[src/rtl/lock_pkg.sv]
// Shared types for the lock access controller: FSM states, keypad symbol
// type, the idle symbol driven to the lock and a symbol-select helper.
package lock_pkg;

    typedef logic [1:0] sym_t;

    typedef enum logic [2:0] {
        S_IDLE    = 3'd0,
        S_ENTRY   = 3'd1,
        S_CHECK   = 3'd2,
        S_OPEN    = 3'd3,
        S_LOCKOUT = 3'd4
    } lock_state_t;

    localparam sym_t IDLE_SYM = 2'b00;

    // Choose the symbol of the granted keypad (sel=1 -> requester 1).
    function automatic sym_t pick_sym(input logic sel, input sym_t s0, input sym_t s1);
        sym_t r;
        if (sel) begin
            r = s1;
        end else begin
            r = s0;
        end
        return r;
    endfunction

endpackage

[src/rtl/rr_arb2.sv]
// Two-requester round-robin arbiter. The grant is combinational from req;
// the "last granted" pointer only moves when the caller enables it.
module rr_arb2
    import lock_pkg::*;
(
    input  logic       clk,
    input  logic       rst,
    input  logic [1:0] req,
    input  logic       en,
    output logic [1:0] gnt
);

    logic last_q;
    logic last_d;

    // Winner selection: a lone requester wins, on contention the one not granted last.
    always_comb begin
        gnt = 2'b00;
        case (req)
            2'b01:   gnt = 2'b01;
            2'b10:   gnt = 2'b10;
            2'b11: begin
                if (last_q) begin
                    gnt = 2'b01;
                end else begin
                    gnt = 2'b10;
                end
            end
            default: gnt = 2'b00;
        endcase
    end

    // Pointer next value: remember the winner only when a grant is actually issued.
    always_comb begin
        last_d = last_q;
        if (en && (gnt != 2'b00)) begin
            last_d = gnt[1];
        end else begin
            last_d = last_q;
        end
    end

    // Pointer register; reset value makes requester 0 the favoured one.
    always_ff @(posedge clk) begin
        if (!rst) begin
            last_q <= 1'b1;
        end else begin
            last_q <= last_d;
        end
    end

endmodule

[src/rtl/lock_access_ctrl.sv]
// Access controller in front of electronic_lock: arbitrates two keypads,
// forwards the granted keypad's symbols, evaluates the unlock response,
// times the door-open strobe and enforces a lockout after repeated failures.
module lock_access_ctrl
    import lock_pkg::*;
#(
    parameter int CODE_LEN       = 8,
    parameter int CHECK_WIN      = 4,
    parameter int OPEN_CYCLES    = 20,
    parameter int MAX_FAILS      = 3,
    parameter int LOCKOUT_CYCLES = 100,
    parameter int IDLE_TIMEOUT   = 16
) (
    input  logic                             clk,
    input  logic                             rst,
    input  logic [1:0]                       req,
    input  logic [1:0]                       sym0,
    input  logic                             sym0_valid,
    input  logic [1:0]                       sym1,
    input  logic                             sym1_valid,
    input  logic                             unlock,
    output logic                             lock_b0,
    output logic                             lock_b1,
    output logic [1:0]                       gnt,
    output logic                             door_open,
    output logic                             locked_out,
    output logic [$clog2(MAX_FAILS+1)-1:0]   fail_cnt,
    output logic                             busy
);

    localparam int SW = $clog2(CODE_LEN + 1);
    localparam int IW = $clog2(IDLE_TIMEOUT + 1);
    localparam int CW = $clog2(CHECK_WIN + 1);
    localparam int FW = $clog2(MAX_FAILS + 1);
    localparam int TMAX = (OPEN_CYCLES > LOCKOUT_CYCLES) ? OPEN_CYCLES : LOCKOUT_CYCLES;
    localparam int TW = $clog2(TMAX + 1);

    // Terminal values: a counter holding one of these hits its limit on this edge.
    localparam logic [SW-1:0] SYM_LAST_C  = SW'(CODE_LEN - 1);
    localparam logic [IW-1:0] IDLE_LAST_C = IW'(IDLE_TIMEOUT - 1);
    localparam logic [CW-1:0] CHK_LAST_C  = CW'(CHECK_WIN - 1);
    localparam logic [TW-1:0] OPEN_LAST_C = TW'(OPEN_CYCLES - 1);
    localparam logic [TW-1:0] LOCK_LAST_C = TW'(LOCKOUT_CYCLES - 1);
    localparam logic [FW-1:0] MAX_FAILS_C = FW'(MAX_FAILS);

    lock_state_t   state_q, state_d;
    logic [1:0]    gnt_q, gnt_d;
    logic          gidx_q, gidx_d;
    sym_t          lock_b_q, lock_b_d;
    logic          door_open_q, door_open_d;
    logic          locked_out_q, locked_out_d;
    logic [FW-1:0] fail_cnt_q, fail_cnt_d;
    logic          busy_q, busy_d;
    logic [SW-1:0] sym_cnt_q, sym_cnt_d;
    logic [IW-1:0] idle_cnt_q, idle_cnt_d;
    logic [CW-1:0] chk_cnt_q, chk_cnt_d;
    logic [TW-1:0] tmr_q, tmr_d;

    logic          arb_en_s;
    logic [1:0]    arb_gnt_s;
    logic          fail_s;
    logic [FW-1:0] fail_inc_s;
    logic          g_valid_s;
    logic          g_req_s;
    sym_t          g_sym_s;

    rr_arb2 u_arb (
        .clk (clk),
        .rst (rst),
        .req (req),
        .en  (arb_en_s),
        .gnt (arb_gnt_s)
    );

    // Only the granted keypad is looked at; the other one is ignored entirely.
    assign g_valid_s  = gidx_q ? sym1_valid : sym0_valid;
    assign g_req_s    = req[gidx_q];
    assign g_sym_s    = pick_sym(gidx_q, sym0, sym1);
    assign fail_inc_s = (fail_cnt_q == MAX_FAILS_C) ? fail_cnt_q : (fail_cnt_q + FW'(1));

    // Next-state and next-output logic for the access FSM and its counters.
    always_comb begin
        state_d      = state_q;
        gnt_d        = gnt_q;
        gidx_d       = gidx_q;
        lock_b_d     = IDLE_SYM;
        door_open_d  = 1'b0;
        locked_out_d = 1'b0;
        fail_cnt_d   = fail_cnt_q;
        sym_cnt_d    = sym_cnt_q;
        idle_cnt_d   = idle_cnt_q;
        chk_cnt_d    = chk_cnt_q;
        tmr_d        = tmr_q;
        arb_en_s     = 1'b0;
        fail_s       = 1'b0;

        case (state_q)
            S_IDLE: begin
                if (req != 2'b00) begin
                    arb_en_s   = 1'b1;
                    gnt_d      = arb_gnt_s;
                    gidx_d     = arb_gnt_s[1];
                    sym_cnt_d  = '0;
                    idle_cnt_d = '0;
                    state_d    = S_ENTRY;
                end else begin
                    gnt_d = 2'b00;
                end
            end
            S_ENTRY: begin
                // The final symbol beats a simultaneous request drop; any
                // valid symbol beats a simultaneous idle timeout.
                if (g_valid_s && (sym_cnt_q == SYM_LAST_C)) begin
                    lock_b_d  = g_sym_s;
                    sym_cnt_d = sym_cnt_q + SW'(1);
                    chk_cnt_d = '0;
                    state_d   = S_CHECK;
                end else if (!g_req_s) begin
                    gnt_d   = 2'b00;
                    state_d = S_IDLE;
                end else if (g_valid_s) begin
                    lock_b_d   = g_sym_s;
                    sym_cnt_d  = sym_cnt_q + SW'(1);
                    idle_cnt_d = '0;
                end else if (idle_cnt_q == IDLE_LAST_C) begin
                    fail_s = 1'b1;
                end else begin
                    idle_cnt_d = idle_cnt_q + IW'(1);
                end
            end
            S_CHECK: begin
                if (unlock) begin
                    gnt_d       = 2'b00;
                    fail_cnt_d  = '0;
                    door_open_d = 1'b1;
                    tmr_d       = '0;
                    state_d     = S_OPEN;
                end else if (chk_cnt_q == CHK_LAST_C) begin
                    fail_s = 1'b1;
                end else begin
                    chk_cnt_d = chk_cnt_q + CW'(1);
                end
            end
            S_OPEN: begin
                if (tmr_q == OPEN_LAST_C) begin
                    state_d = S_IDLE;
                end else begin
                    door_open_d = 1'b1;
                    tmr_d       = tmr_q + TW'(1);
                end
            end
            S_LOCKOUT: begin
                if (tmr_q == LOCK_LAST_C) begin
                    fail_cnt_d = '0;
                    state_d    = S_IDLE;
                end else begin
                    locked_out_d = 1'b1;
                    tmr_d        = tmr_q + TW'(1);
                end
            end
            default: begin
                gnt_d   = 2'b00;
                state_d = S_IDLE;
            end
        endcase

        // A failed attempt either returns to IDLE or, at the limit, starts the lockout.
        if (fail_s) begin
            fail_cnt_d = fail_inc_s;
            gnt_d      = 2'b00;
            tmr_d      = '0;
            if (fail_inc_s == MAX_FAILS_C) begin
                locked_out_d = 1'b1;
                state_d      = S_LOCKOUT;
            end else begin
                state_d = S_IDLE;
            end
        end else begin
            fail_cnt_d = fail_cnt_d;
        end

        busy_d = (state_d != S_IDLE);
    end

    // State, counter and output registers with synchronous active-low reset.
    always_ff @(posedge clk) begin
        if (!rst) begin
            state_q      <= S_IDLE;
            gnt_q        <= 2'b00;
            gidx_q       <= 1'b0;
            lock_b_q     <= IDLE_SYM;
            door_open_q  <= 1'b0;
            locked_out_q <= 1'b0;
            fail_cnt_q   <= '0;
            busy_q       <= 1'b0;
            sym_cnt_q    <= '0;
            idle_cnt_q   <= '0;
            chk_cnt_q    <= '0;
            tmr_q        <= '0;
        end else begin
            state_q      <= state_d;
            gnt_q        <= gnt_d;
            gidx_q       <= gidx_d;
            lock_b_q     <= lock_b_d;
            door_open_q  <= door_open_d;
            locked_out_q <= locked_out_d;
            fail_cnt_q   <= fail_cnt_d;
            busy_q       <= busy_d;
            sym_cnt_q    <= sym_cnt_d;
            idle_cnt_q   <= idle_cnt_d;
            chk_cnt_q    <= chk_cnt_d;
            tmr_q        <= tmr_d;
        end
    end

    assign lock_b0    = lock_b_q[0];
    assign lock_b1    = lock_b_q[1];
    assign gnt        = gnt_q;
    assign door_open  = door_open_q;
    assign locked_out = locked_out_q;
    assign fail_cnt   = fail_cnt_q;
    assign busy       = busy_q;

endmodule

[config.mk]
export PLATFORM = asap7
export DESIGN_NAME = lock_access_ctrl
export DESIGN_NICKNAME = d
export VERILOG_FILES = /design/src/rtl/lock_pkg.sv /design/src/rtl/rr_arb2.sv /design/src/rtl/lock_access_ctrl.sv
export SDC_FILE = /design/constraint.sdc
export NUM_CORES = 1
export LEC_CHECK = 0
export ABC_CLOCK_PERIOD_IN_PS = 503
export BUFFER_PORTS_ARGS = -buffer_cell BUFx2_ASAP7_75t_R
export CAP_MARGIN = 20
export CELL_PAD_IN_SITES_DETAIL_PLACEMENT = 0
export CELL_PAD_IN_SITES_GLOBAL_PLACEMENT = 1
export CORE_MARGIN = 2
export CORE_UTILIZATION = 51
export CORNER = TC
export CTS_BUF_LIST = BUFx4_ASAP7_75t_R
export DETAILED_ROUTE_END_ITERATION = 8
export PLACE_DENSITY_LB_ADDON = 0.1
export SETUP_SLACK_MARGIN = 10.0
export SYNTH_ARGS = -nofsm -noshare
export SYNTH_HDL_FRONTEND = slang
export SYNTH_SLANG_ARGS = --single-unit
[constraint.sdc]
# times in ps, capacitances in fF
create_clock -name clk -period 503 [get_ports clk]
set_clock_uncertainty 20 [all_clocks]
set_input_delay 100.6 -clock clk [delete_from_list [all_inputs] [get_ports clk]]
set_output_delay 100.6 -clock clk [all_outputs]
set_load 2 [all_outputs]
==> impl_metrics.py, run 1 <==
metrics = {
    "clock_tree": {
        "cts.sinks": 32,
        "clock_latency_ps": 55,
        "post-cts-setup-buffers": 0,
        "cts_buffer_depth": 2,
        "cts_resized": 0,
        "root_buffer": "BUFx4",
        "cts_buffers": 5,
        "clk_pin_slew_ps": 22,
        "cts.hold.buffers_added": 0,
        "cts_tree": "done",
        "htree_levels": 2,
    },
    "die": {
        "die_h_um": 11.20,
        "start_util": 0.5285,
        "pin_count": 20,
        "dieArea_um2": 125.5,
        "coreArea_um2": 50.04,
        "die_w_um": 11.20,
        "rows": 26,
    },
    "critical_path": {
        "crit_path_frequent_cell": "OA211x2",
        "r2r_start": "state_q[1]",
        "path_depth": 6,
        "crit_type": "reg2reg",
        "r2r_cells": 6,
        "crit_start": "state_q[1]",
        "worst_setup_path_start_kind": "register",
        "path_cells": "NAND2x2 -> NOR2x1 -> OA211x2 -> OA211x2 -> AO21x1 -> AO32x1",
        "cp.arrival_ps": 362,
        "cp_max_fo": 9,
        "critical-path-top-delay-family": "compound AO/OA/AOI/OAI gates",
        "path_buf_inv": 0,
        "critPathCaptureType": "register",
        "ff2ff_setup_slack_ps": 171,
        "critPathMaxStageDelay_ps": 88,
        "endpoint": "sym_cnt_q[2]",
        "required_ps": 533,
        "r2r-end": "sym_cnt_q[2]",
        "cpMaxStageDelayCell": "DFFHQNx1",
    },
    "global_route": {
        "first_global_vias": 1890,
        "overflow": 0,
        "grt_max_degree": 24,
        "grt_pass1_wl_um": 837,
        "grt_use_total": 0.05059,
    },
    "detailed_routing": {
        "vias": 1946,
        "wire_per_inst_um": 1.687,
        "drtIter0Drc": 49,
        "drtAntennaViolNets": 0,
        "totalWireLength_um": 496,
        "route.detailed.drc": 0,
        "viasPerCell": 6.619,
        "firstDrtPassIters": 3,
    },
    "synth": {
        "synth_ff_type": "DFFHQNx1",
        "synthesis.nets": 234,
        "synth.area.top_cells": "DFFHQNx1 35%, AND2x2 7.6%, OA21x2 6.9%",
        "yosysWarnings": 1,
        "yosysMostFrequentCell": "INVx1",
        "seq_area_frac_synth": 0.3528,
        "postSynthAreaPerCell_um2": 0.1186,
        "synth_top_area_cell": "DFFHQNx1",
        "synth_top_area_share": 0.3528,
        "async_reset_ff_frac": 0,
        "syn_area_um2": 26.45,
        "synth_cells": 223,
        "synth_cell_type_count": 25,
        "yosys-top-cells-count": "33 x INVx1, 32 x DFFHQNx1, 23 x AND2x2",
        "ys_ff_latch": 32,
    },
    "layout": {
        "drive_above_1_share": 0.3678,
        "n_fill_cell": 278,
        "layout.nets": 252,
        "n_antenna_cell": 0,
        "area_delta_synth_final_pct": 10.25,
    },
    "timing": {
        "rsz0062_at_grt": "false",
        "drv_slew": 0,
        "relSlewSlack": 0.7081,
        "worstMarginPinSlew_ps": 93.41,
        "fin_crit_sh": 0.6600,
        "setup_tns_ps": 0,
        "hold_viol": 0,
        "max_freq_ghz": 3.012,
        "min_period_ps": 332.0,
        "finalSetupViolations": 0,
    },
    "placement": {
        "place.gp.congestion": 0.5829,
        "portBuffers": 19,
        "dp_hpwl_um": 386,
    },
    "run_status": {
        "status": "completed",
    },
    "worst_hold_path": {
        "hold_class": "reg2reg",
    },
    "job": {
        "cap_violations": 0,
    },
    "pwr": {
        "ir_drop_mv": 0.9742,
        "finalPower_uw": 149.6,
        "power_density_nw_per_um2": 5131,
        "leakage_uw": 0.02703,
    },
}
==> where the power goes <==
part / switching [µW] / internal (µW) / leakage, µW / total (µW)
clock: 27.2 / 22.8 / 0.000844 / 50.0
sequential: 1.90 / 77.0 / 0.00704 / 78.9
combinational: 11.2 / 9.48 / 0.0191 / 20.7
total: 40.3 / 109 / 0.0270 / 150
==> flip-flops by register name (all words and copies together), names as in the netlist <==
register	cells
idle_cnt_q	5
sym_cnt_q	4
gnt	2
lock_b_q	2
chk_cnt_q	3
tmr_q	7
busy	1
locked_out	1
u_arb.last_q	1
gidx_q	1
fail_cnt	2
door_open	1
state_q	2
==> how the worst min path moves through the flow <==
stage	end	depth (start not counted)	start
2_1_floorplan	gnt[0]	2	gnt[0]
6_report	gnt[0]	2	gnt[0]
3_3_place_gp	gnt[0]	2	gnt[0]
3_5_place_dp	u_arb.last_q	2	u_arb.last_q
5_1_grt	gnt[0]	2	gnt[0]
4_1_cts	u_arb.last_q	2	u_arb.last_q
==> routing by layer <==
metal / routed length, µm / vias to the layer above / track usage
M7: 0 / - / 0
M6: 0 / 0 / 0
M5: 26 / 0 / 0.02322
M4: 35 / 23 / 0.01774
M3: 255 / 97 / 0.1042
M2: 179 / 1029 / 0.1002
M1: - / 797 / -
==> worst register-to-register path: stages, from the launching register on <==
cell      delay [ps]
DFFHQNx1          88
NAND2x2           34
NOR2x1            28
OA211x2           65
OA211x2           38
AO21x1            23
AO32x1            30
==> layout by cell type, fill, tap and decap left out <==
| cell type | instances |
|---|---|
| AND4x1 | 6 |
| OA211x2 | 10 |
| BUFx4 | 6 |
| AND2x2 | 23 |
| INVx2 | 3 |
| OR5x1 | 1 |
| OR2x2 | 4 |
| OA21x2 | 18 |
| AO32x1 | 6 |
| INVx3 | 1 |
| AND3x2 | 1 |
| NOR2x1 | 9 |
| OR3x1 | 11 |
| OR4x1 | 5 |
| BUFx2 | 19 |
| AO21x1 | 13 |
| OAI21x1 | 6 |
| NAND2x1 | 7 |
| NAND2x2 | 1 |
| DFFHQNx1 | 32 |
| INVx1 | 33 |
| AND3x1 | 14 |
| XNOR2x2 | 3 |
| AOI21x1 | 10 |
==> kinds of logic after synthesis <==
family | count (synthesis) | synth area share
simple gates | 82 | 0.2811
buf+inv | 43 | 0.09427
flops | 32 | 0.3528
xor+xnor | 3 | 0.01819
compound gates | 63 | 0.2536
==> cell type report <==
type | instances | area [µm²] | area share
multi-input cells | 148 | 14.62 | 0.5015
flip-flops and latches | 32 | 9.331 | 0.3200
inverters | 35 | 1.560 | 0.05350
well taps | 52 | 1.516 | 0.05200
repair buffers | 19 | 1.385 | 0.04750
clock buffers | 6 | 0.6124 | 0.02100
clock inverters | 2 | 0.1312 | 0.004500
==> through the flow <==
stage / hold slack (ps) / instance area [µm²] / utilization / std cells / worst slack, ps
2_1_floorplan: 46.88 / 26.45 / - / 223 / 193.4
3_3_place_gp: 48.78 / 28.42 / 0.5679 / 286 / 170.9
3_5_place_dp: 49.44 / 28.42 / 0.5679 / 286 / 165.9
4_1_cts: 50.52 / 29.16 / 0.5828 / 294 / 174.1
5_1_grt: 52.27 / 29.16 / 0.5828 / 294 / 163.3
6_report: 50.70 / 29.16 / 0.5828 / 294 / 171.0
(Power assumes the default switching activity.)
==> run 2, diff against run 1 <==
--- a/config.mk
+++ b/config.mk
@@ -5,13 +5,13 @@
 export SDC_FILE = /design/constraint.sdc
 export NUM_CORES = 1
 export LEC_CHECK = 0
-export ABC_CLOCK_PERIOD_IN_PS = 503
+export ABC_CLOCK_PERIOD_IN_PS = 320
 export BUFFER_PORTS_ARGS = -buffer_cell BUFx2_ASAP7_75t_R
 export CAP_MARGIN = 20
 export CELL_PAD_IN_SITES_DETAIL_PLACEMENT = 0
 export CELL_PAD_IN_SITES_GLOBAL_PLACEMENT = 1
 export CORE_MARGIN = 2
-export CORE_UTILIZATION = 51
+export CORE_UTILIZATION = 47
 export CORNER = TC
 export CTS_BUF_LIST = BUFx4_ASAP7_75t_R
 export DETAILED_ROUTE_END_ITERATION = 8
==> constraint.sdc (replaced) <==
# times in ps, capacitances in fF
create_clock -name clk -period 320 [get_ports clk]
set_clock_uncertainty 20 [all_clocks]
set_input_delay 64 -clock clk [delete_from_list [all_inputs] [get_ports clk]]
set_output_delay 64 -clock clk [all_outputs]
set_load 2 [all_outputs]
==> run 2 against run 1 <==
Critical path depth unchanged. First-iteration DRC count decreased by 57%. Core utilization decreased by 3.6 points. Count of clock-buffer cells in the layout decreased by 1. Via count decreased by 0.15%. Global-route usage decreased by 0.63 points. Highest routed layer unchanged.
==> impl_metrics.py, run 2 (same netlist as run 1, synthesis figures left out) <==
metrics = {
    "run_status": {
        "status": "completed",
    },
    "die": {
        "pin_count": 20,
        "rows": 27,
        "die_w_um": 11.50,
        "die_h_um": 11.50,
        "start_util": 0.4904,
        "coreArea_um2": 53.93,
        "dieArea_um2": 132.3,
    },
    "timing": {
        "finalSetupViolations": 0,
        "relSlewSlack": 0.8270,
        "rsz0062_at_grt": "true",
        "setup_tns_ps": 0,
        "drv_slew": 0,
        "max_freq_ghz": 3.295,
        "fin_crit_sh": 0.9485,
        "worstMarginPinSlew_ps": 55.36,
        "min_period_ps": 303.5,
        "hold_viol": 0,
    },
    "critical_path": {
        "required_ps": 351,
        "r2r_start": "gidx_q",
        "ff2ff_setup_slack_ps": 16,
        "cp_max_fo": 12,
        "r2r_cells": 6,
        "worst_setup_path_start_kind": "register",
        "cp.arrival_ps": 335,
        "crit_type": "reg2reg",
        "r2r-end": "busy",
        "critPathCaptureType": "register",
    },
    "detailed_routing": {
        "drtIter0Drc": 21,
        "wire_per_inst_um": 1.622,
        "firstDrtPassIters": 4,
        "wirelength_m2_um": 200,
        "totalWireLength_um": 485,
        "drtAntennaViolNets": 0,
        "wl_m3_um": 227,
        "wl_m4_um": 39,
        "vias": 1943,
        "viasPerCell": 6.498,
        "route.detailed.drc": 0,
    },
    "worst_hold_path": {
        "hold_class": "in2reg",
        "min_from": "sym1[0]",
        "min_path_cells": 3,
        "holdPathEnd": "lock_b_q[0]",
    },
    "pwr": {
        "ir_drop_mv": 1.874,
        "leakage_uw": 0.02756,
        "power_density_nw_per_um2": 7813,
    },
    "layout": {
        "reg_top3": "tmr_q (7), idle_cnt_q (5), sym_cnt_q (4)",
        "largest_reg_flops": 7,
        "design_area_um2": 29.48,
        "n_antenna_cell": 0,
        "registers.top_by_ff_count": "tmr_q",
        "layout_commonest_cell": "INVx1",
        "area_delta_synth_final_pct": 11.47,
        "drive_above_1_share": 0.3918,
        "layout.nets": 255,
        "mostFrequentLayoutCells": "32 x INVx1, 29 x DFFHQNx1, 23 x AND2x2, 19 x BUFx2, 18 x OA21x2",
    },
    "global_route": {
        "grt_busiest_layer": "M2",
        "grt_max_degree": 23,
        "grt_util_m4": 0.01722,
        "grt_pass1_wl_um": 786,
        "grt_use_total": 0.04432,
        "overflow": 0,
        "use_m3": 0.08341,
        "grtUsagem2": 0.09950,
        "first_global_vias": 1741,
    },
    "clock_tree": {
        "clock_latency_ps": 55,
        "clk_pin_slew_ps": 20,
        "cts_tree": "done",
        "post-cts-setup-buffers": 0,
        "cts.sinks": 32,
        "root_buffer": "BUFx4",
        "cts_buffers": 5,
        "cts_buffer_depth": 2,
        "htree_levels": 2,
        "cts.hold.buffers_added": 0,
    },
    "placement": {
        "place.gp.congestion": 0.5605,
        "dp_hpwl_um": 378.9,
        "portBuffers": 19,
        "placed_cell_area_um2": 28.74,
    },
    "job": {
        "cap_violations": 0,
    },
}
[run 2: final cells by class]
type | instances | area, µm²
Clock buffer | 5 | 0.5103
Clock inverter | 3 | 0.1750
Fill cell | 296 | 24.45
Inverter | 35 | 1.575
Multi-Input combinational cell | 148 | 14.62
Sequential cell | 32 | 9.375
Tap cell | 54 | 1.575
Timing Repair Buffer | 22 | 1.648
[run 2: report_power, final]
part	internal [µW]	switching, µW
logic	15.6	18.0
registers	121	3.00
clock network	30.6	41.9
total	167	62.9
[run 2: how the worst max path moves through the flow]
stage                     startpoint  cells past startpoint  slack [ps]      endpoint
after floorplan               gidx_q                      7          36  sym_cnt_q[2]
after global placement        gidx_q                      6          15          busy
after detailed placement      gidx_q                      6          11          busy
after CTS                 locked_out                      6           9          busy
after global routing          gidx_q                      6           8          busy
final                         gidx_q                      6          16          busy
[run 2: through the flow]
step	total power, µW	setup slack, ps	hold slack, ps	std cells	utilization
CTS	231.2	9.296	23.89	299	0.5461
global placement	162.0	14.86	48.66	291	0.5328
floorplan	156.4	35.57	46.88	223	-
global route	236.7	8.120	24.56	299	0.5466
finish	230.3	16.46	24.59	299	0.5466
detailed placement	162.4	10.77	49.37	291	0.5328
[run 2: routing by layer]
metal | share of wire | vias to the layer above
M7 | 0 | -
M6 | 0 | 0
M5 | 0.035 | 0
M4 | 0.080 | 14
M3 | 0.47 | 96
M2 | 0.41 | 1030
M1 | - | 803
[run 2: timing repair]
| action | 4_1_cts | 5_1_grt |
|---|---|---|
| gates resized for setup | 2 | 2 |
| setup endpoints to repair | 2 | 5 |
| pin swaps | 0 | 1 |
[run 2: worst max-delay path: stages, from the launching register on]
cell	delay, ps
DFFHQNx1	68
AND2x2	34
AO21x1	28
OR5x1	53
AND3x2	36
AND2x2	31
OR3x1	30
==> run 3, diff against run 2 <==
--- a/config.mk
+++ b/config.mk
@@ -16,7 +16,7 @@
 export CTS_BUF_LIST = BUFx4_ASAP7_75t_R
 export DETAILED_ROUTE_END_ITERATION = 8
 export PLACE_DENSITY_LB_ADDON = 0.1
-export SETUP_SLACK_MARGIN = 10.0
+export SETUP_SLACK_MARGIN = 50.0
 export SYNTH_ARGS = -nofsm -noshare
 export SYNTH_HDL_FRONTEND = slang
 export SYNTH_SLANG_ARGS = --single-unit
==> run 3 against run 2 <==
Count of clock-buffer cells in the layout increased by 2. Via count rose by 5.8%. Non-clock buffer count rose by 18. Final area rose by 8.8%. Largest power group unchanged.
==> impl_metrics.py, run 3 (same netlist as run 1, synthesis figures left out) <==
metrics = {
    "run_status": {
        "status": "completed",
    },
    "timing": {
        "min_period_ps": 290.4,
        "setup_tns_ps": 0,
        "drv_slew": 0,
        "relSlewSlack": 0.8321,
        "setup_ws_ps": 29.62,
        "hold_viol": 0,
        "rsz0062_at_grt": "true",
        "max_freq_ghz": 3.444,
        "fin_crit_sh": 0.9074,
        "finalSetupViolations": 0,
        "hold_ws_ps": 24.78,
        "worstMarginPinSlew_ps": 53.72,
    },
    "detailed_routing": {
        "vias": 2056,
        "viasPerCell": 6.465,
        "wire_per_inst_um": 1.645,
        "drtIter0Drc": 21,
        "wl_m3_um": 246,
        "route.detailed.drc": 0,
        "wirelength_m2_um": 217,
        "drtAntennaViolNets": 0,
        "firstDrtPassIters": 2,
        "totalWireLength_um": 523,
        "wl_m4_um": 46,
    },
    "critical_path": {
        "cp.arrival_ps": 321,
        "cpMaxStageDelayCell": "DFFHQNx1",
        "path_cells": "AND2x2 -> AO21x1 -> OR5x1 -> AND3x4 -> OA21x2 -> OR3x1",
        "required_ps": 351,
        "critical-path-top-delay-family": "simple AND/OR/NAND/NOR gates",
        "crit_type": "reg2reg",
        "critPathMaxStageDelay_ps": 69,
        "cp_max_fo": 5,
        "worst_setup_path_start_kind": "register",
        "critPathCaptureType": "register",
        "path_buf_inv": 0,
    },
    "global_route": {
        "grt_use_total": 0.04959,
        "grt_pass1_wl_um": 877,
        "first_global_vias": 1999,
        "overflow": 0,
        "grt_max_degree": 23,
    },
    "job": {
        "cap_violations": 0,
    },
    "layout": {
        "drive_above_1_share": 0.4545,
        "design_area_um2": 32.06,
        "largest_reg_flops": 7,
        "n_fill_cell": 297,
        "registers.top_by_ff_count": "tmr_q",
        "layout.nets": 274,
        "reg_top3": "tmr_q (7), idle_cnt_q (5), sym_cnt_q (4)",
        "layout_commonest_cell": "DFFHQNx1",
        "area_delta_synth_final_pct": 21.22,
        "n_antenna_cell": 0,
        "finalNonFillerCells": 318,
        "mostFrequentLayoutCells": "31 x DFFHQNx1, 30 x INVx1, 20 x BUFx3, 19 x BUFx2",
    },
    "placement": {
        "dp_hpwl_um": 392.3,
        "placed_cell_area_um2": 29.44,
        "portBuffers": 19,
        "dp.cells": 294,
        "place.gp.congestion": 0.5701,
        "dp_slack_ps": 20.54,
    },
    "die": {
        "rows": 27,
        "pin_count": 20,
        "dieArea_um2": 132.3,
        "coreArea_um2": 53.93,
        "die_w_um": 11.50,
        "die_h_um": 11.50,
        "start_util": 0.4904,
    },
    "pwr": {
        "ir_drop_mv": 1.621,
        "power_density_nw_per_um2": 7704,
        "leakage_uw": 0.03197,
    },
    "clock_tree": {
        "cts.sinks": 32,
        "cts_buffers": 5,
        "cts_tree": "done",
        "clock_latency_ps": 55,
        "clk_pin_slew_ps": 19,
        "htree_levels": 2,
        "root_buffer": "BUFx4",
        "cts_buffer_depth": 2,
    },
    "worst_hold_path": {
        "hold_class": "in2reg",
    },
}
run 3: cell type report:
| type | instances | area, µm² | area share |
|---|---|---|---|
| Clock buffer | 7 | 0.7144 | 0.02228 |
| Sequential cell | 32 | 9.346 | 0.2915 |
| Inverter | 35 | 1.618 | 0.05048 |
| Tap cell | 54 | 1.575 | 0.04911 |
| Timing Repair Buffer | 40 | 3.281 | 0.1023 |
| Clock inverter | 1 | 0.05832 | 0.001819 |
| Multi-Input combinational cell | 149 | 15.47 | 0.4825 |
run 3: power breakdown:
part           switching, µW  internal [µW]
registers               2.12            121
logic                   21.0           22.2
clock network           40.5           40.0
total                   63.6            183
run 3: through the flow:
step	utilization	power, µW
final	0.5945	247.0
after global placement	0.5458	164.1
after CTS	0.5937	247.3
after detailed placement	0.5458	164.4
after floorplan	-	157.7
after global routing	0.5945	254.4
run 3: tightest hold or removal path, stage by stage:
cell	delay, ps
BUFx2	15
AO21x1	18
AND3x1	16
run 3: repair_timing:
item | CTS | global route
resized for setup | 7 | 3
pin swaps | 17 | 13
cloned | 1 | 0
hold endpoints to repair | 0 | 0
setup buffers | 15 | 0
hold buffers | 0 | 0
setup endpoints to repair | 21 | 25
run 3: worst paths after layout:
check | start | end | slack, ps | depth (start not counted)
max | gidx_q | busy | 30 | 6
max reg2reg | gidx_q | busy | 30 | 6
min | sym1[1] | lock_b_q[1] | 25 | 3
min reg2reg | gnt[0] | gnt[0] | 51 | 2
run 3: per-layer routing:
metal	global-route usage	share of wire
M4	0.02048	0.088
M7	0	0
M2	0.1100	0.41
M3	0.09614	0.47
M6	0	0
M5	0.01464	0.025
